$ cat src/rtl/mc_controller_if.sv
`default_nettype none
// ============================================================================
// Interface : mc_controller_if
// Purpose   : Memory handshake bundle between the multi-cycle control unit and
//             the instruction/data memories.
// Signals   : imem_req/imem_ack/imem_rdata - instruction fetch handshake
//             dmem_req/dmem_we/dmem_ack    - data access handshake
// Modports  : master - control unit side (drives requests)
//             slave  - memory side (drives acks and fetched instruction)
// Revision  : 1.0 - initial release
// ============================================================================
interface mc_controller_if;
    logic        imem_req;
    logic        imem_ack;
    logic [31:0] imem_rdata;
    logic        dmem_req;
    logic        dmem_we;
    logic        dmem_ack;

    modport master (
        output imem_req,
        input  imem_ack,
        input  imem_rdata,
        output dmem_req,
        output dmem_we,
        input  dmem_ack
    );

    modport slave (
        input  imem_req,
        output imem_ack,
        output imem_rdata,
        input  dmem_req,
        input  dmem_we,
        output dmem_ack
    );
endinterface
`default_nettype wire

$ cat src/rtl/mc_controller.sv
`default_nettype none
// ============================================================================
// Module    : mc_controller
// Purpose   : Multi-cycle control unit for the 31-instruction MIPS core.
//             Latches the fetched instruction into IR and steps
//             FETCH/DECODE/EXEC/MEM/WB with memory wait-state handshakes,
//             an ack watchdog and a sticky fault state.
// Ports     : clk, rst (async, active high), run (start from IDLE)
//             mem        - memory handshake interface (master side)
//             alu_zero   - ALU zero flag for beq/bne
//             aluc, is_shamt, is_signed, rs, rt, rd, rf_datatype - IR decode
//             rf_wena, pc_we, jump_type - write-back / PC update controls
//             md_start, md_done - multiply/divide handshake
//             busy, fault, fault_code - status
// Options   : MULDIV_EN - when defined, mult/multu/div/divu and mfhi/mflo are
//             legal; otherwise they raise an illegal-instruction fault.
// Revision  : 1.0 - initial release
// ============================================================================
module mc_controller #(
    parameter int WDOG_W   = 4,
    parameter int LINK_REG = 31
) (
    input  logic                  clk,
    input  logic                  rst,
    input  logic                  run,
    mc_controller_if.master       mem,
    input  logic                  alu_zero,
    output logic [3:0]            aluc,
    output logic                  is_shamt,
    output logic                  is_signed,
    output logic [4:0]            rs,
    output logic [4:0]            rt,
    output logic [4:0]            rd,
    output logic                  rf_wena,
    output logic [2:0]            rf_datatype,
    output logic [4:0]            jump_type,
    output logic                  pc_we,
    output logic                  md_start,
    input  logic                  md_done,
    output logic                  busy,
    output logic                  fault,
    output logic [1:0]            fault_code
);

    localparam logic [4:0]        LINK_ADDR = 5'(LINK_REG);
    // Last waiting cycle before timeout: the count starts at 0 on entry, so
    // the (2**WDOG_W-1)-th waiting cycle holds count 2**WDOG_W-2.
    localparam logic [WDOG_W-1:0] WD_LAST   = WDOG_W'((1 << WDOG_W) - 2);

    typedef enum logic [3:0] {
        S_IDLE   = 4'd0,
        S_FETCH  = 4'd1,
        S_DECODE = 4'd2,
        S_EXEC   = 4'd3,
        S_MEM    = 4'd4,
        S_WB     = 4'd5,
        S_FAULT  = 4'd6,
        S_MDWAIT = 4'd7,
        S_RETIRE = 4'd8
    } state_t;

    typedef enum logic [2:0] {
        C_ALU = 3'd0, C_LW = 3'd1, C_SW = 3'd2, C_BR = 3'd3,
        C_JMP = 3'd4, C_JAL = 3'd5, C_MD = 3'd6
    } cls_t;

    state_t              state_q, state_d;
    logic [31:0]         ir_q, ir_d;
    logic [WDOG_W-1:0]   wdog_q, wdog_d;
    logic [1:0]          code_q, code_d;

    logic [5:0]          w_op, w_fn;
    logic                w_legal;
    cls_t                w_cls;
    logic                w_md_start;

    assign w_op = ir_q[31:26];
    assign w_fn = ir_q[5:0];

    // ------------------------------------------------------------------
    // Instruction decode (pure function of IR, plus alu_zero for branches)
    // ------------------------------------------------------------------
    always_comb begin
        aluc      = 4'b0000;
        is_shamt  = 1'b0;
        is_signed = 1'b0;
        w_legal   = 1'b0;
        w_cls     = C_ALU;
        jump_type = 5'b10000;
        case (w_op)
            6'b000000: begin
                w_legal = 1'b1;
                case (w_fn)
                    6'b100000: aluc = 4'b0010;                       // add
                    6'b100001: aluc = 4'b0000;                       // addu
                    6'b100010: aluc = 4'b0011;                       // sub
                    6'b100011: aluc = 4'b0001;                       // subu
                    6'b100100: aluc = 4'b0100;                       // and
                    6'b100101: aluc = 4'b0101;                       // or
                    6'b100110: aluc = 4'b0110;                       // xor
                    6'b100111: aluc = 4'b0111;                       // nor
                    6'b101010: aluc = 4'b1011;                       // slt
                    6'b101011: aluc = 4'b1010;                       // sltu
                    6'b000000: begin aluc = 4'b1110; is_shamt = 1'b1; end // sll
                    6'b000010: begin aluc = 4'b1101; is_shamt = 1'b1; end // srl
                    6'b000011: begin aluc = 4'b1100; is_shamt = 1'b1; end // sra
                    6'b000100: aluc = 4'b1110;                       // sllv
                    6'b000110: aluc = 4'b1101;                       // srlv
                    6'b000111: aluc = 4'b1100;                       // srav
                    6'b001000: begin w_cls = C_JMP; jump_type = 5'b00010; end // jr
`ifdef MULDIV_EN
                    6'b010000, 6'b010010: aluc = 4'b0000;            // mfhi/mflo
                    6'b011000, 6'b011001,
                    6'b011010, 6'b011011: w_cls = C_MD;              // mult/div
`endif
                    default:   w_legal = 1'b0;
                endcase
            end
            6'b001000: begin w_legal = 1'b1; aluc = 4'b0010; is_signed = 1'b1; end // addi
            6'b001001: begin w_legal = 1'b1; aluc = 4'b0000; is_signed = 1'b1; end // addiu
            6'b001010: begin w_legal = 1'b1; aluc = 4'b1011; is_signed = 1'b1; end // slti
            6'b001011: begin w_legal = 1'b1; aluc = 4'b1010; is_signed = 1'b1; end // sltiu
            6'b001100: begin w_legal = 1'b1; aluc = 4'b0100; end                   // andi
            6'b001101: begin w_legal = 1'b1; aluc = 4'b0101; end                   // ori
            6'b001110: begin w_legal = 1'b1; aluc = 4'b0110; end                   // xori
            6'b001111: begin w_legal = 1'b1; aluc = 4'b1000; end                   // lui
            6'b100011: begin w_legal = 1'b1; w_cls = C_LW; end                     // lw
            6'b101011: begin w_legal = 1'b1; w_cls = C_SW; end                     // sw
            6'b000100: begin                                                       // beq
                w_legal = 1'b1; w_cls = C_BR; aluc = 4'b0001;
                if (alu_zero) jump_type = 5'b01000;
            end
            6'b000101: begin                                                       // bne
                w_legal = 1'b1; w_cls = C_BR; aluc = 4'b0001;
                if (!alu_zero) jump_type = 5'b00100;
            end
            6'b000010: begin w_legal = 1'b1; w_cls = C_JMP; jump_type = 5'b00001; end // j
            6'b000011: begin w_legal = 1'b1; w_cls = C_JAL; jump_type = 5'b00001; end // jal
            default:   w_legal = 1'b0;
        endcase
        // The all-zero word is the canonical nop; present it with neutral
        // ALU controls so the reset/idle decode is all zeros.
        if (ir_q == 32'h0000_0000) begin
            aluc     = 4'b0000;
            is_shamt = 1'b0;
        end
    end

    assign rs          = ir_q[25:21];
    assign rt          = ir_q[20:16];
    assign rd          = (w_cls == C_JAL) ? LINK_ADDR :
                         (w_op != 6'b000000) ? ir_q[20:16] : ir_q[15:11];
    assign rf_datatype = (w_cls == C_LW)  ? 3'b100 :
                         (w_cls == C_JAL) ? 3'b010 : 3'b001;

    // ------------------------------------------------------------------
    // State register
    // ------------------------------------------------------------------
    always_ff @(posedge clk or posedge rst) begin
        if (rst) begin
            state_q <= S_IDLE;
            ir_q    <= '0;
            wdog_q  <= '0;
            code_q  <= 2'b00;
        end else begin
            state_q <= state_d;
            ir_q    <= ir_d;
            wdog_q  <= wdog_d;
            code_q  <= code_d;
        end
    end

    // ------------------------------------------------------------------
    // Next state and strobes. The watchdog count defaults to 0 so that it
    // is cleared on every entry into FETCH/MEM and only advances while a
    // request is waiting for its ack.
    // ------------------------------------------------------------------
    always_comb begin
        state_d      = state_q;
        ir_d         = ir_q;
        wdog_d       = '0;
        code_d       = code_q;
        mem.imem_req = 1'b0;
        mem.dmem_req = 1'b0;
        mem.dmem_we  = 1'b0;
        rf_wena      = 1'b0;
        pc_we        = 1'b0;
        w_md_start   = 1'b0;
        case (state_q)
            S_IDLE: if (run) state_d = S_FETCH;
            S_FETCH: begin
                mem.imem_req = 1'b1;
                if (mem.imem_ack) begin
                    ir_d    = mem.imem_rdata;
                    state_d = S_DECODE;
                end else if (wdog_q == WD_LAST) begin
                    state_d = S_FAULT;
                    code_d  = 2'b10;
                end else begin
                    wdog_d  = wdog_q + WDOG_W'(1);
                end
            end
            S_DECODE: begin
                if (w_legal) begin
                    state_d = S_EXEC;
                end else begin
                    state_d = S_FAULT;
                    code_d  = 2'b01;
                end
            end
            S_EXEC: begin
                case (w_cls)
                    C_LW, C_SW:    state_d = S_MEM;
                    C_BR, C_JMP: begin
                        pc_we   = 1'b1;
                        state_d = S_FETCH;
                    end
`ifdef MULDIV_EN
                    C_MD: begin
                        w_md_start = 1'b1;
                        state_d    = S_MDWAIT;
                    end
`endif
                    default:       state_d = S_WB;
                endcase
            end
            S_MEM: begin
                mem.dmem_req = 1'b1;
                mem.dmem_we  = (w_cls == C_SW);
                if (mem.dmem_ack) begin
                    if (w_cls == C_SW) begin
                        pc_we   = 1'b1;
                        state_d = S_FETCH;
                    end else begin
                        state_d = S_WB;
                    end
                end else if (wdog_q == WD_LAST) begin
                    state_d = S_FAULT;
                    code_d  = 2'b11;
                end else begin
                    wdog_d  = wdog_q + WDOG_W'(1);
                end
            end
            S_WB: begin
                rf_wena = 1'b1;
                pc_we   = 1'b1;
                state_d = S_FETCH;
            end
`ifdef MULDIV_EN
            // Multiply/divide has no watchdog: its latency is bounded by the unit.
            S_MDWAIT: if (md_done) state_d = S_RETIRE;
            S_RETIRE: begin
                pc_we   = 1'b1;
                state_d = S_FETCH;
            end
`endif
            S_FAULT: state_d = S_FAULT;
            default: state_d = S_IDLE;
        endcase
    end

`ifdef MULDIV_EN
    assign md_start = w_md_start;
`else
    logic unused_md;
    assign md_start  = 1'b0;
    assign unused_md = md_done ^ w_md_start;
`endif

    assign busy       = (state_q != S_IDLE) && (state_q != S_FAULT);
    assign fault      = (state_q == S_FAULT);
    assign fault_code = code_q;

endmodule
`default_nettype wire
$ cat src/flat_wrapper.sv
// flat-port wrapper written by rule: the top's interface ports become plain ports
module mc_controller_flat 
#(
    parameter int WDOG_W   = 4,
    parameter int LINK_REG = 31
)
  (clk, rst, run, alu_zero, aluc, is_shamt, is_signed, rs, rt, rd, rf_wena, rf_datatype, jump_type, pc_we, md_start, md_done, busy, fault, fault_code, mem_imem_req, mem_imem_ack, mem_imem_rdata, mem_dmem_req, mem_dmem_we, mem_dmem_ack);
  mc_controller_if mem_i ();
  input  logic clk;
  input  logic rst;
  input  logic run;
  input  logic alu_zero;
  output logic [3:0] aluc;
  output logic is_shamt;
  output logic is_signed;
  output logic [4:0] rs;
  output logic [4:0] rt;
  output logic [4:0] rd;
  output logic rf_wena;
  output logic [2:0] rf_datatype;
  output logic [4:0] jump_type;
  output logic pc_we;
  output logic md_start;
  input  logic md_done;
  output logic busy;
  output logic fault;
  output logic [1:0] fault_code;
  output wire logic [$bits(mem_i.imem_req)-1:0] mem_imem_req;
  input wire logic [$bits(mem_i.imem_ack)-1:0] mem_imem_ack;
  input wire logic [$bits(mem_i.imem_rdata)-1:0] mem_imem_rdata;
  output wire logic [$bits(mem_i.dmem_req)-1:0] mem_dmem_req;
  output wire logic [$bits(mem_i.dmem_we)-1:0] mem_dmem_we;
  input wire logic [$bits(mem_i.dmem_ack)-1:0] mem_dmem_ack;
  assign mem_imem_req = mem_i.imem_req;
  assign mem_i.imem_ack = mem_imem_ack;
  assign mem_i.imem_rdata = mem_imem_rdata;
  assign mem_dmem_req = mem_i.dmem_req;
  assign mem_dmem_we = mem_i.dmem_we;
  assign mem_i.dmem_ack = mem_dmem_ack;
  mc_controller #(.WDOG_W(WDOG_W), .LINK_REG(LINK_REG)) u_core (.clk(clk), .rst(rst), .run(run), .mem(mem_i), .alu_zero(alu_zero), .aluc(aluc), .is_shamt(is_shamt), .is_signed(is_signed), .rs(rs), .rt(rt), .rd(rd), .rf_wena(rf_wena), .rf_datatype(rf_datatype), .jump_type(jump_type), .pc_we(pc_we), .md_start(md_start), .md_done(md_done), .busy(busy), .fault(fault), .fault_code(fault_code));
endmodule
$ cat config.mk
export PLATFORM = ihp-sg13g2
export DESIGN_NAME = mc_controller_flat
export DESIGN_NICKNAME = d
export VERILOG_FILES = /design/src/rtl/mc_controller_if.sv /design/src/rtl/mc_controller.sv /design/src/flat_wrapper.sv
export SDC_FILE = /design/constraint.sdc
export NUM_CORES = 1
export LEC_CHECK = 0
export BUFFER_PORTS_ARGS = -buffer_cell sg13g2_buf_2
export CAP_MARGIN = 15
export CORE_MARGIN = 24
export CORE_UTILIZATION = 55
export CTS_BUF_LIST = sg13g2_buf_8
export DETAILED_ROUTE_END_ITERATION = 8
export MAX_ROUTING_LAYER = Metal4
export PLACE_DENSITY = 0.95
export SETUP_SLACK_MARGIN = 0.5
export SLEW_MARGIN = 20
export SYNTH_ARGS = -nofsm -noshare
export SYNTH_HDL_FRONTEND = slang
export SYNTH_SLANG_ARGS = --single-unit
$ cat constraint.sdc
create_clock -name clk -period 2 [get_ports clk]
set_input_delay 0.4 -clock clk [delete_from_list [all_inputs] [get_ports clk]]
set_output_delay 0.4 -clock clk [all_outputs]
set_load 0.03 [all_outputs]
# == After elaboration in Yosys (flattened, before gate mapping) ==
# Cells that the tools add are included.
# op_classes
add_sub_neg,1
n_eq_ne,49
mux,45
n_reduce_logical,21
# op_table
op,count
6-bit equality test (second input constant),12
6-bit by 4-bit equality test with 1-bit output (second input constant),9
4-bit one-hot mux with 12 select lines,1
4-bit one-hot mux with 9 select lines,1
32-bit zero test,1
4-bit two-way mux,8
6-bit by 3-bit equality test with 1-bit output (second input constant),5
4-bit one-hot mux with 7 select lines,1
5-bit two-way mux,5
6-bit by 2-bit equality test with 1-bit output (second input constant),4
5-bit one-hot mux with 4 select lines,1
3-bit one-hot mux with 6 select lines,1
17-bit OR reduction,1
14-bit OR reduction,1
2-bit OR reduction,7
4-bit by 3-bit equality test with 1-bit output (second input constant),3
6-bit zero test,2
1-bit two-way mux,12
2-bit two-way mux,6
3-bit two-way mux,4
4-bit by 2-bit equality test with 1-bit output (second input constant),2
2-bit != test (second input constant),4
4-bit one-hot mux with 2 select lines,1
3-bit by 2-bit equality test with 1-bit output (second input constant),2
other kinds (20),22
# word_totals
reg_bits,42
inputBits,39
out_inout_bits,39
word_cells,120

# == Logic depth before layout (Yosys ltp) ==
# Gate-level depths: netlist of run 1.
# logic_depth
depth_word,7
ltp_mapped,7
mapped_depth_nobuf,5

# == Worst setup path after synthesis of run 1 ==
# No wires, ideal clock.
# synth_path
kind,register to output
from,reg u_core.ir_q[28]
to,out pc_we
t_arrival_ps,1362
path_slack_ps,238
stages_incl_launch_ff,7
cell_sequence,dfrbpq_1 -> buf_8 -> or4_1 -> nor4_1 -> nor2b_1 -> nand3b_1 -> nand2b_1
# synth_between
elab_chain_len,7
word_cells_on_any_way,17
# synth_rtl
item,line,text
from (decl),mc_controller.sv:68,"logic [31:0] ir_q, ir_d;"
from (signal assigned),mc_controller.sv:167,ir_q <= ir_d;
6-bit by 3-bit equality test with 1-bit output,mc_controller.sv:90,case (w_op)
2-bit OR reduction (no line),--,
3-bit one-hot mux with 6 select lines *,mc_controller.sv:90,
"3-bit by 2-bit equality test with 1-bit output, or another cell as far along",mc_controller.sv:231,if (w_cls == C_SW) begin
1-bit two-way mux / 2-bit OR reduction (equally long branches),"mc_controller.sv:231, mc_controller.sv:212",
1-bit two-way mux (on tied branches),"mc_controller.sv:230, mc_controller.sv:212",
1-bit one-hot mux with 3 select lines *,mc_controller.sv:189,case (state_q)
to (decl),flat_wrapper.sv:22,output logic pc_we;
# Mark *: on every way between the ends. The rest lies on a longest branch, timed or not.

# == Worst setup path in the final report of run 1 ==
# layout_path
from,reg u_core.ir_q[26]
to,out aluc[2]
# layout_between
elab_chain_len,4
word_cells_on_any_way,14
# layout_rtl
item,line,text
6-bit by 3-bit equality test with 1-bit output,mc_controller.sv:90,
2-bit OR reduction (no line),--,
4-bit one-hot mux with 9 select lines,mc_controller.sv:90,
4-bit two-way mux *,mc_controller.sv:143,if (ir_q == 32'h0000_0000) begin
to (decl),flat_wrapper.sv:13,output logic [3:0] aluc;
# Marks and branches as above.

==> flow_metrics.env, run 1 <==
export IMPL_status="complete, no violations"
export IMPL_synthMuxAreaShare=0.159
export IMPL_gp_congestion=0.725
export IMPL_slew_viol_final=0
export IMPL_root_buffer="buf_8"
export IMPL_num_antenna_cells=0
export IMPL_yosysTopAreaCellShare=0.463
export IMPL_crit_chain="or4_1 > or3_2 > or3_1 > nor2b_2 > a21oi_2 > buf_4"
export IMPL_arrival_ns=1.23
export IMPL_cp_start_kind="register"
export IMPL_core_area_sq_um=7340
export IMPL_antenna_found_initial=0
export IMPL_r2r_setup_slack_ns=0.68
export IMPL_synth_cell_types=33
export IMPL_cp_slowest_cell="or4_1"
export IMPL_synth_area_leader_cell="dfrbpq_1"
export IMPL_final_core_util=0.759
export IMPL_grt_pass1_wl_um=16300
export IMPL_fin_worst_skew_ns=0.00388
export IMPL_critPathKind="reg2out"
export IMPL_fin_crit_sh=0.814
export IMPL_grt_max_degree=9
export IMPL_fill_cells=273
export IMPL_cts_buffers=9
export IMPL_post_route_drc_count=0
export IMPL_holdWs_ns=0.310
export IMPL_via_per_inst=6.51
export IMPL_synth_common_cells="dfrbpq_1, mux2_1, buf_1"
export IMPL_syn_area_per_cell_sq_um=16.9
export IMPL_ys_flop_type="dfrbpq_1"
export IMPL_rows=22
export IMPL_initial_core_util=0.590
export IMPL_htreeDepth=3
export IMPL_worst_slew_pin_slew_ns=0.274
export IMPL_hp_class="reg2reg"
export IMPL_synth_compound_area_frac=0.0648
export IMPL_critPathMaxFanout=3
export IMPL_r2r_start="u_core.state_q[1]"
export IMPL_worstHoldPathCells=1
export IMPL_setup_violations_final=0
export IMPL_r2r_end="u_core.ir_q[12]"
export IMPL_grt_usage=0.114
export IMPL_synth_comb_area_leader="simple AND/OR/NAND/NOR gates"
export IMPL_dr_pass1_iters=4
export IMPL_syn2layout_area_growth_pct=28.5
export IMPL_cts_num_sinks=41
export IMPL_cp_endpoint="aluc[2]"
export IMPL_die_height_um=137
export IMPL_p_leak_nw=163
export IMPL_grt_pass1_vias=2283
export IMPL_netlist_area_sq_um=4340
export IMPL_dieArea_sq_um=18700
export IMPL_drv_fanout=0
export IMPL_cp_end_kind="primary output"
export IMPL_num_vias=2343
export IMPL_crit_required_ns=1.60
export IMPL_synth_yosys_seq_area_share=0.463
export IMPL_die_w_um=137
export IMPL_powerDensity_nw_per_um2=748
export IMPL_syn_nets=296
export IMPL_slowest_delay_ns=0.22
export IMPL_io_pins=78
export IMPL_synth_simple_gate_area_frac=0.236
export IMPL_drive_above_1_share=0.353
export IMPL_rsz0062_at_grt="true"
export IMPL_max_freq_mhz=614
export IMPL_min_period_ns=1.63
export IMPL_clock_tree_buffer_depth=2
export IMPL_max_slew_margin=0.891
export IMPL_final_antenna_net_count=0
export IMPL_yosys_warnings=1
export IMPL_synth_xor_area_share=0.0100
export IMPL_rr_worst_depth=6
export IMPL_power_total_w=0.00417
export IMPL_maxCapViolCount=0
export IMPL_syn_inst=257
export IMPL_fin_nets=394
export IMPL_finalSetupTns_ns=0
export IMPL_synthTopCellsByArea="dfrbpq_1, mux2_1, buf_1, nor3_1, o21ai_1"
export IMPL_avgRoutedWirePerCell_um=31.2
export IMPL_overflow=0
export IMPL_yosysMostFrequentCell="dfrbpq_1"
export IMPL_ys_seq_elements=41
export IMPL_cts_tree="built"
export IMPL_ir_drop_uv=6030
export IMPL_taps=0
export IMPL_worstSetupStartpoint="u_core.ir_q[26]"
export IMPL_insertion_delay_ns=0.17
export IMPL_io_buffers=75
export IMPL_drtIter0Drc=223
export IMPL_routed_wl_um=11200
export IMPL_place_hpwl_um=8090
export IMPL_hold_violations=0
export IMPL_clk_pin_slew_worst_paths_ns=0.03
## cells by family after synthesis
| logic type | count (synthesis) |
|---|---|
| and+or+nand+nor | 109 |
| DFF | 41 |
| muxes | 38 |
| buffers and inverters | 37 |
| AOI/OAI and AO/OA | 28 |
| xor gates and xnor gates | 3 |
| other | 1 |
## layer usage
layer | wire length (um) | track usage | up-vias
Metal1 | - | - | 1120
Metal2 | 5830 | 0.226 | 1070
Metal3 | 4400 | 0.112 | 153
Metal4 | 981 | 0.00580 | 0
Metal5 | 0 | - | -
## per-stage QoR
stage,area [sq um],cells,worst slack (ns)
floorplan,4360,257,0.484
global placement,4980,329,0.427
detailed placement,4980,329,0.375
CTS,5440,357,0.357
global route,5570,360,0.293
finish,5570,360,0.372
## how the worst min path moves through the flow
stage,startpoint,to,slack (ns)
2_1_floorplan,u_core.ir_q[8],u_core.ir_q[8],0.30
3_3_place_gp,u_core.fault_code[1],u_core.fault_code[1],0.30
3_5_place_dp,u_core.fault_code[1],u_core.fault_code[1],0.30
4_1_cts,u_core.fault_code[1],u_core.fault_code[1],0.31
5_1_grt,u_core.fault_code[1],u_core.fault_code[1],0.33
6_report,u_core.fault_code[1],u_core.fault_code[1],0.31
## area by class of cell
class	instances	area, sq um	area share
tie cells	1	7.26	0.00130
repair buffers	111	1090	0.196
flip-flops and latches	41	2020	0.362
clock buffers	9	212	0.0381
multi-input cells	178	2130	0.382
inverters	13	70.8	0.0127
clock inverters	7	38.1	0.00684
## layout by cell type (no fill, tap or decap), drive strengths merged, types with 3 or more instances in the layout
cell type  instances
buf              120
dfrbpq            41
mux2              38
inv               20
nand2             14
nor3              14
nor2              14
o21ai             13
nand3             11
nand2b            11
nor2b              8
nand4              7
a21oi              7
and2               7
nor4               7
a21o               5
or2                5
or3                4
and3               3
## timing repair
action / in CTS / in global routing
endpoints found under the setup margin: 15 / 17
pin swaps: 6 / 7
setup buffers: 12 / 3
hold buffers: 0 / 0
hold endpoints to repair: 0 / 0
resized for setup: 25 / 21
## flip-flops by register name, indices dropped and copies added, names as in the netlist
| signal | count |
|---|---|
| u_core.wdog_q | 4 |
| u_core.state_q | 3 |
| u_core.ir_q | 32 |
| u_core.fault_code | 2 |
## report_power, final
group	switching, W	internal, W	total, W
registers	0.000254	0.00162	0.00188
logic	0.000898	0.000834	0.00173
clock network	0.000220	0.000341	0.000561
## worst max-delay path: cells and delay by family (launching register included)
kind            cells  cell delay (ns)
buf+inv             1             0.10
flops               1             0.18
simple gates        4             0.72
compound gates      1             0.05
Note: power is estimated with default switching activity, not from simulation.
==> run 2: changes to the inputs <==
--- a/config.mk
+++ b/config.mk
@@ -8,11 +8,11 @@
 export BUFFER_PORTS_ARGS = -buffer_cell sg13g2_buf_2
 export CAP_MARGIN = 15
 export CORE_MARGIN = 24
-export CORE_UTILIZATION = 55
+export CORE_UTILIZATION = 54
 export CTS_BUF_LIST = sg13g2_buf_8
 export DETAILED_ROUTE_END_ITERATION = 8
 export MAX_ROUTING_LAYER = Metal4
-export PLACE_DENSITY = 0.95
+export PLACE_DENSITY = 0.94
 export SETUP_SLACK_MARGIN = 0.5
 export SLEW_MARGIN = 20
 export SYNTH_ARGS = -nofsm -noshare
==> constraint.sdc (replaced) <==
create_clock -name clk -period 1.5 [get_ports clk]
set_input_delay 0.3 -clock clk [delete_from_list [all_inputs] [get_ports clk]]
set_output_delay 0.3 -clock clk [all_outputs]
set_load 0.03 [all_outputs]
==> run 2 against run 1 <==
Global-route usage increased by 0.31 points; clock-buffer cell count unchanged; clock power increased by 41%; cell count increased by 11%; first-iteration DRC count increased by 48%; sequential power increased by 34%; critical path depth unchanged; the flow now finishes with violations (negative setup slack); via count increased by 17%; flip-flop and latch count unchanged; sequential share of layout area decreased by 5.6 points; design area increased by 19%; critical endpoint is now rd[3].
==> flow_metrics.env, run 2 (same netlist as run 1, synthesis figures left out) <==
export IMPL_status="complete, but fails checks"
export IMPL_violations="negative setup slack"
export IMPL_slowest_delay_ns=0.22
export IMPL_final_antenna_net_count=0
export IMPL_critPathMaxFanout=5
export IMPL_ir_drop_uv=10700
export IMPL_hold_end="u_core.ir_q[22]"
export IMPL_crit_top_cell="buf_8"
export IMPL_p_leak_nw=158
export IMPL_power_total_w=0.00657
export IMPL_crit_chain="or4_1 > or3_1 > buf_8 > mux2_1 > or2_2 > buf_8"
export IMPL_avgRoutedWirePerCell_um=36.0
export IMPL_powerDensity_nw_per_um2=994
export IMPL_min_period_ns=1.58
export IMPL_drive_above_1_share=0.456
export IMPL_io_pins=78
export IMPL_layout_commonest_cell="buf_2"
export IMPL_cts_buffers=9
export IMPL_hp_class="in2reg"
export IMPL_p_seq_frac=0.383
export IMPL_overflow=0
export IMPL_holdBufCountCts=0
export IMPL_cp_slowest_cell="or4_1"
export IMPL_worstHoldPathCells=2
export IMPL_setup_violations_final=11
export IMPL_fin_crit_sh=1.05
export IMPL_maxCapViolCount=0
export IMPL_largestRegisters="u_core.ir_q (32), u_core.wdog_q (4), u_core.state_q (3)"
export IMPL_r2r_start="u_core.state_q[1]"
export IMPL_fin_nets=435
export IMPL_taps=0
export IMPL_metal2_length_um=7480
export IMPL_htreeDepth=3
export IMPL_largest_reg_flops=32
export IMPL_num_antenna_cells=0
export IMPL_swShare=0.339
export IMPL_cts_tree="built"
export IMPL_regMostFlops="u_core.ir_q"
export IMPL_die_height_um=138
export IMPL_arrival_ns=1.28
export IMPL_critPathKind="reg2out"
export IMPL_max_freq_mhz=635
export IMPL_rr_worst_depth=9
export IMPL_syn2layout_area_growth_pct=52.6
export IMPL_drv_fanout=0
export IMPL_grt_usage=0.117
export IMPL_rows=23
export IMPL_power_switching_w=0.00223
export IMPL_root_buffer="buf_8"
export IMPL_antenna_found_initial=0
export IMPL_clk_pin_slew_worst_paths_ns=0.03
export IMPL_fill_cells=203
export IMPL_worst_slew_pin_slew_ns=0.314
export IMPL_r2r_setup_slack_ns=0.24
export IMPL_path_delay_family="simple AND/OR/NAND/NOR gates"
export IMPL_core_area_sq_um=7760
export IMPL_dr_pass1_iters=4
export IMPL_layout_setup_ws_ns=-0.0758
export IMPL_hold_path_startpoint="mem_imem_rdata[22]"
export IMPL_layout_common_cells="buf_2, buf_8, buf_1"
export IMPL_regArea_sq_um=2030
export IMPL_post_route_drc_count=0
export IMPL_max_slew_margin=0.875
export IMPL_io_buffers=75
export IMPL_dieArea_sq_um=18900
export IMPL_gp_congestion=0.666
export IMPL_via_per_inst=6.86
export IMPL_crit_required_ns=1.20
export IMPL_insertion_delay_ns=0.18
export IMPL_metal4WireLength_um=1790
export IMPL_num_vias=2752
export IMPL_grt_max_degree=9
export IMPL_dr_wl_metal3_um=5180
export IMPL_hold_violations=0
export IMPL_multi_input_area_sq_um=2260
export IMPL_slew_viol_final=0
export IMPL_rsz0062_at_grt="true"
export IMPL_clkPwrFrac=0.120
export IMPL_drtIter0Drc=330
export IMPL_fin_worst_skew_ns=0.00647
export IMPL_cp_start_kind="register"
export IMPL_p_comb_frac=0.497
export IMPL_cts_num_sinks=41
export IMPL_grt_pass1_vias=2368
export IMPL_grt_pass1_wl_um=17600
export IMPL_initial_core_util=0.559
export IMPL_finalSetupTns_ns=-0.579
export IMPL_crit_buf_inv=2
export IMPL_intPower_w=0.00435
export IMPL_path_depth=6
export IMPL_die_w_um=138
export IMPL_routed_wl_um=14400
export IMPL_place_hpwl_um=8060
export IMPL_r2r_end="u_core.ir_q[13]"
export IMPL_cp_end_kind="primary output"
export IMPL_clock_tree_buffer_depth=2
run 2: cell types whose count changed in the layout (fill, tap and decap cells not counted), sizes merged:
| cell | previous run | this run |
|---|---|---|
| buf | 120 | 161 |
run 2: worst max path at each step:
stage	endpoint	from	slack [ns]
2_1_floorplan	pc_we	u_core.ir_q[30]	0.13
3_3_place_gp	rd[4]	u_core.ir_q[31]	0.07
3_5_place_dp	rd[4]	u_core.ir_q[31]	0.03
4_1_cts	pc_we	u_core.ir_q[28]	-0.02
5_1_grt	rd[1]	u_core.ir_q[31]	-0.12
6_report	rd[3]	u_core.ir_q[26]	-0.08
run 2: cell type report:
class                      instances  share of cell area
timing repair buffer             152               0.299
clock buffer                       9              0.0321
sequential                        41               0.306
inverter                          13              0.0140
multi-input combinational        178               0.342
tie                                1             0.00110
clock inverter                     7             0.00576
run 2: power by group through the flow:
| stage | registers (W) | clock network, W | logic (W) |
|---|---|---|---|
| 2_1_floorplan | 0.00234 | 0 | 0.00165 |
| 3_5_place_dp | 0.00244 | 0 | 0.00203 |
| 5_1_grt | 0.00256 | 0.000827 | 0.00344 |
| 6_report | 0.00251 | 0.000789 | 0.00327 |
| 3_3_place_gp | 0.00241 | 0 | 0.00195 |
| 4_1_cts | 0.00244 | 0.000757 | 0.00250 |
run 2: repair_timing:
action / CTS / global route
pin swaps: 12 / 34
gates resized for setup: 76 / 75
endpoints found under the setup margin: 59 / 67
setup buffers: 26 / 27
run 2: routing by layer:
metal,vias to the layer above,GRT usage,part of all wire
Metal5,-,-,0
Metal3,232,0.108,0.36
Metal4,0,0.00505,0.12
Metal2,1320,0.243,0.52
Metal1,1200,-,-
run 2: through the flow:
| step | area, sq um | std cells | hold WS, ns | util | setup slack [ns] |
|---|---|---|---|---|---|
| floorplan | 4470 | 257 | 0.299 | - | 0.135 |
| global placement | 5040 | 332 | 0.299 | 0.649 | 0.0687 |
| detailed placement | 5040 | 332 | 0.311 | 0.649 | 0.0339 |
| CTS | 5880 | 374 | 0.308 | 0.758 | -0.0192 |
| global route | 6620 | 401 | 0.299 | 0.852 | -0.124 |
| finish | 6620 | 401 | 0.318 | 0.852 | -0.0758 |
==> run 3: changes to the inputs <==
--- a/config.mk
+++ b/config.mk
@@ -7,6 +7,7 @@
 export LEC_CHECK = 0
 export BUFFER_PORTS_ARGS = -buffer_cell sg13g2_buf_2
 export CAP_MARGIN = 15
+export CORE_ASPECT_RATIO = 1.1
 export CORE_MARGIN = 24
 export CORE_UTILIZATION = 54
 export CTS_BUF_LIST = sg13g2_buf_8
@@ -14,6 +15,7 @@
 export MAX_ROUTING_LAYER = Metal4
 export PLACE_DENSITY = 0.94
 export SETUP_SLACK_MARGIN = 0.5
+export SKIP_LAST_GASP = 1
 export SLEW_MARGIN = 20
 export SYNTH_ARGS = -nofsm -noshare
 export SYNTH_HDL_FRONTEND = slang
==> run 3 against run 2 <==
The run still ends with negative setup slack unresolved; sequential share of layout area increased by 1.5 points; clock power decreased by 1%; cell count increased by 0.50%; worst hold slack improved by 0.0025 ns; critical path depth increased by 8; clock-buffer cell count unchanged; combinational power decreased by 9.8%; setup slack got worse by 0.017 ns; largest cell class unchanged.
==> flow_metrics.env, run 3 (same netlist as run 1, synthesis figures left out) <==
export IMPL_cp_end_kind="register"
export IMPL_regArea_sq_um=2020
export IMPL_via_per_inst=7.08
export IMPL_holdBufCountCts=0
export IMPL_fin_nets=437
export IMPL_use_metal4=0.00968
export IMPL_layout_commonest_cell="buf_2"
export IMPL_clock_tree_buffer_depth=2
export IMPL_clk_pin_slew_worst_paths_ns=0.03
export IMPL_root_buffer="buf_8"
export IMPL_rr_worst_depth=14
export IMPL_busiest_layer="Metal2"
export IMPL_layout_common_cells="buf_2, buf_1, mux2_1"
export IMPL_drv_fanout=0
export IMPL_hold_violations=0
export IMPL_num_antenna_cells=0
export IMPL_place_hpwl_um=8000
export IMPL_regMostFlops="u_core.ir_q"
export IMPL_grt_usage=0.130
export IMPL_drtIter0Drc=543
export IMPL_fin_crit_sh=1.06
export IMPL_max_slew_margin=0.895
export IMPL_worstHoldPathCells=2
export IMPL_die_height_um=142
export IMPL_worst_slew_pin_slew_ns=0.264
export IMPL_routed_wl_um=14800
export IMPL_metal3_usage=0.125
export IMPL_setup_violations_final=12
export IMPL_post_route_drc_count=0
export IMPL_grt_pass1_wl_um=19200
export IMPL_cp_slowest_cell="dfrbpq_2"
export IMPL_power_total_w=0.00628
export IMPL_critPathKind="reg2reg"
export IMPL_r2r_start="u_core.ir_q[28]"
export IMPL_powerDensity_nw_per_um2=996
export IMPL_maxCapViolCount=0
export IMPL_layout_setup_ws_ns=-0.0931
export IMPL_ir_drop_uv=10600
export IMPL_slew_viol_final=0
export IMPL_cp_start_kind="register"
export IMPL_drive_above_1_share=0.427
export IMPL_grt_max_degree=9
export IMPL_htreeDepth=3
export IMPL_crit_top_cell="buf_1"
export IMPL_max_freq_mhz=628
export IMPL_antenna_found_initial=0
export IMPL_initial_core_util=0.559
export IMPL_insertion_delay_ns=0.18
export IMPL_min_period_ns=1.59
export IMPL_avgRoutedWirePerCell_um=36.6
export IMPL_largest_reg_flops=32
export IMPL_r2r_setup_slack_ns=-0.09
export IMPL_final_antenna_net_count=0
export IMPL_hold_path_startpoint="mem_imem_rdata[16]"
export IMPL_p_leak_nw=163
export IMPL_r2r_end="u_core.state_q[2]"
export IMPL_slowest_delay_ns=0.23
export IMPL_finalSetupTns_ns=-0.658
export IMPL_rows=24
export IMPL_syn2layout_area_growth_pct=45.4
export IMPL_fin_worst_skew_ns=0.00649
export IMPL_grt_pass1_vias=2552
export IMPL_gp_congestion=0.704
export IMPL_io_buffers=75
export IMPL_crit_required_ns=1.54
export IMPL_overflow=0
export IMPL_num_vias=2852
export IMPL_cts_num_sinks=41
export IMPL_core_area_sq_um=7750
export IMPL_critPathMaxFanout=6
export IMPL_hp_class="in2reg"
export IMPL_use_metal2=0.257
export IMPL_crit_chain="or4_1 > buf_2 > nor4_2 > nor2b_2 > buf_1 > buf_1 > buf_2 > buf_1 > buf_1 > buf_1 > buf_1 > buf_1 > nand2_2 > nand4_1"
export IMPL_hold_end="u_core.ir_q[16]"
export IMPL_arrival_ns=1.63
export IMPL_status="complete, but fails checks"
export IMPL_io_pins=78
export IMPL_dieArea_sq_um=18900
export IMPL_multi_input_area_sq_um=2220
export IMPL_fill_cells=233
export IMPL_cts_tree="built"
export IMPL_taps=0
export IMPL_cts_buffers=9
export IMPL_violations="negative setup slack"
export IMPL_dr_pass1_iters=5
export IMPL_rsz0062_at_grt="true"
export IMPL_die_w_um=133
export IMPL_largestRegisters="u_core.ir_q (32), u_core.wdog_q (4), u_core.state_q (3)"
## run 3: worst max-delay path by stage
stage	start	end	slack [ns]
final	u_core.ir_q[28]	u_core.state_q[2]	-0.09
after floorplan	u_core.ir_q[30]	pc_we	0.13
after CTS	u_core.ir_q[27]	rd[0]	-0.02
after global placement	u_core.ir_q[31]	rd[2]	0.10
after global routing	u_core.ir_q[26]	u_core.state_q[2]	-0.16
after detailed placement	u_core.ir_q[31]	rd[0]	0.08
## run 3: per-stage QoR
step / util / setup WS (ns) / instances / hold WS (ns) / instance area [sq um]
6_report: 0.813 / -0.0931 / 403 / 0.320 / 6300
5_1_grt: 0.813 / -0.158 / 403 / 0.303 / 6300
4_1_cts: 0.755 / -0.0204 / 379 / 0.308 / 5850
3_5_place_dp: 0.649 / 0.0804 / 330 / 0.301 / 5030
3_3_place_gp: 0.649 / 0.102 / 330 / 0.299 / 5030
2_1_floorplan: - / 0.135 / 257 / 0.299 / 4470
## run 3: layout make-up
class                   instances  area share
repair buffers                154       0.272
flip-flops and latches         41       0.321
clock buffers                   9      0.0337
tie cells                       1     0.00115
multi-input cells             178       0.352
inverters                      13      0.0138
clock inverters                 7     0.00604
## run 3: metal layers
layer   share of wire  wire length [um]  vias up
Metal5              0                 0        -
Metal4           0.15              2170        0
Metal3           0.38              5650      286
Metal2           0.47              6940     1362
Metal1              -                 -     1204
## run 3: where the power goes
group / switching (W) / internal (W) / total [W]
sequential: 0.000378 / 0.00217 / 0.00255
clock: 0.000323 / 0.000455 / 0.000779
combinational: 0.00148 / 0.00147 / 0.00295
## run 3: what timing repair did
action,CTS,global route
setup buffers,33,24
gates resized for setup,64,50
gates cloned,0,0
endpoints found under the setup margin,59,67
pin swaps,11,15
## run 3: critical path: cells and delay by family (launching register included)
family	cells	cell delay, ns
flops	1	0.23
simple gates	5	0.56
buf+inv	9	0.66
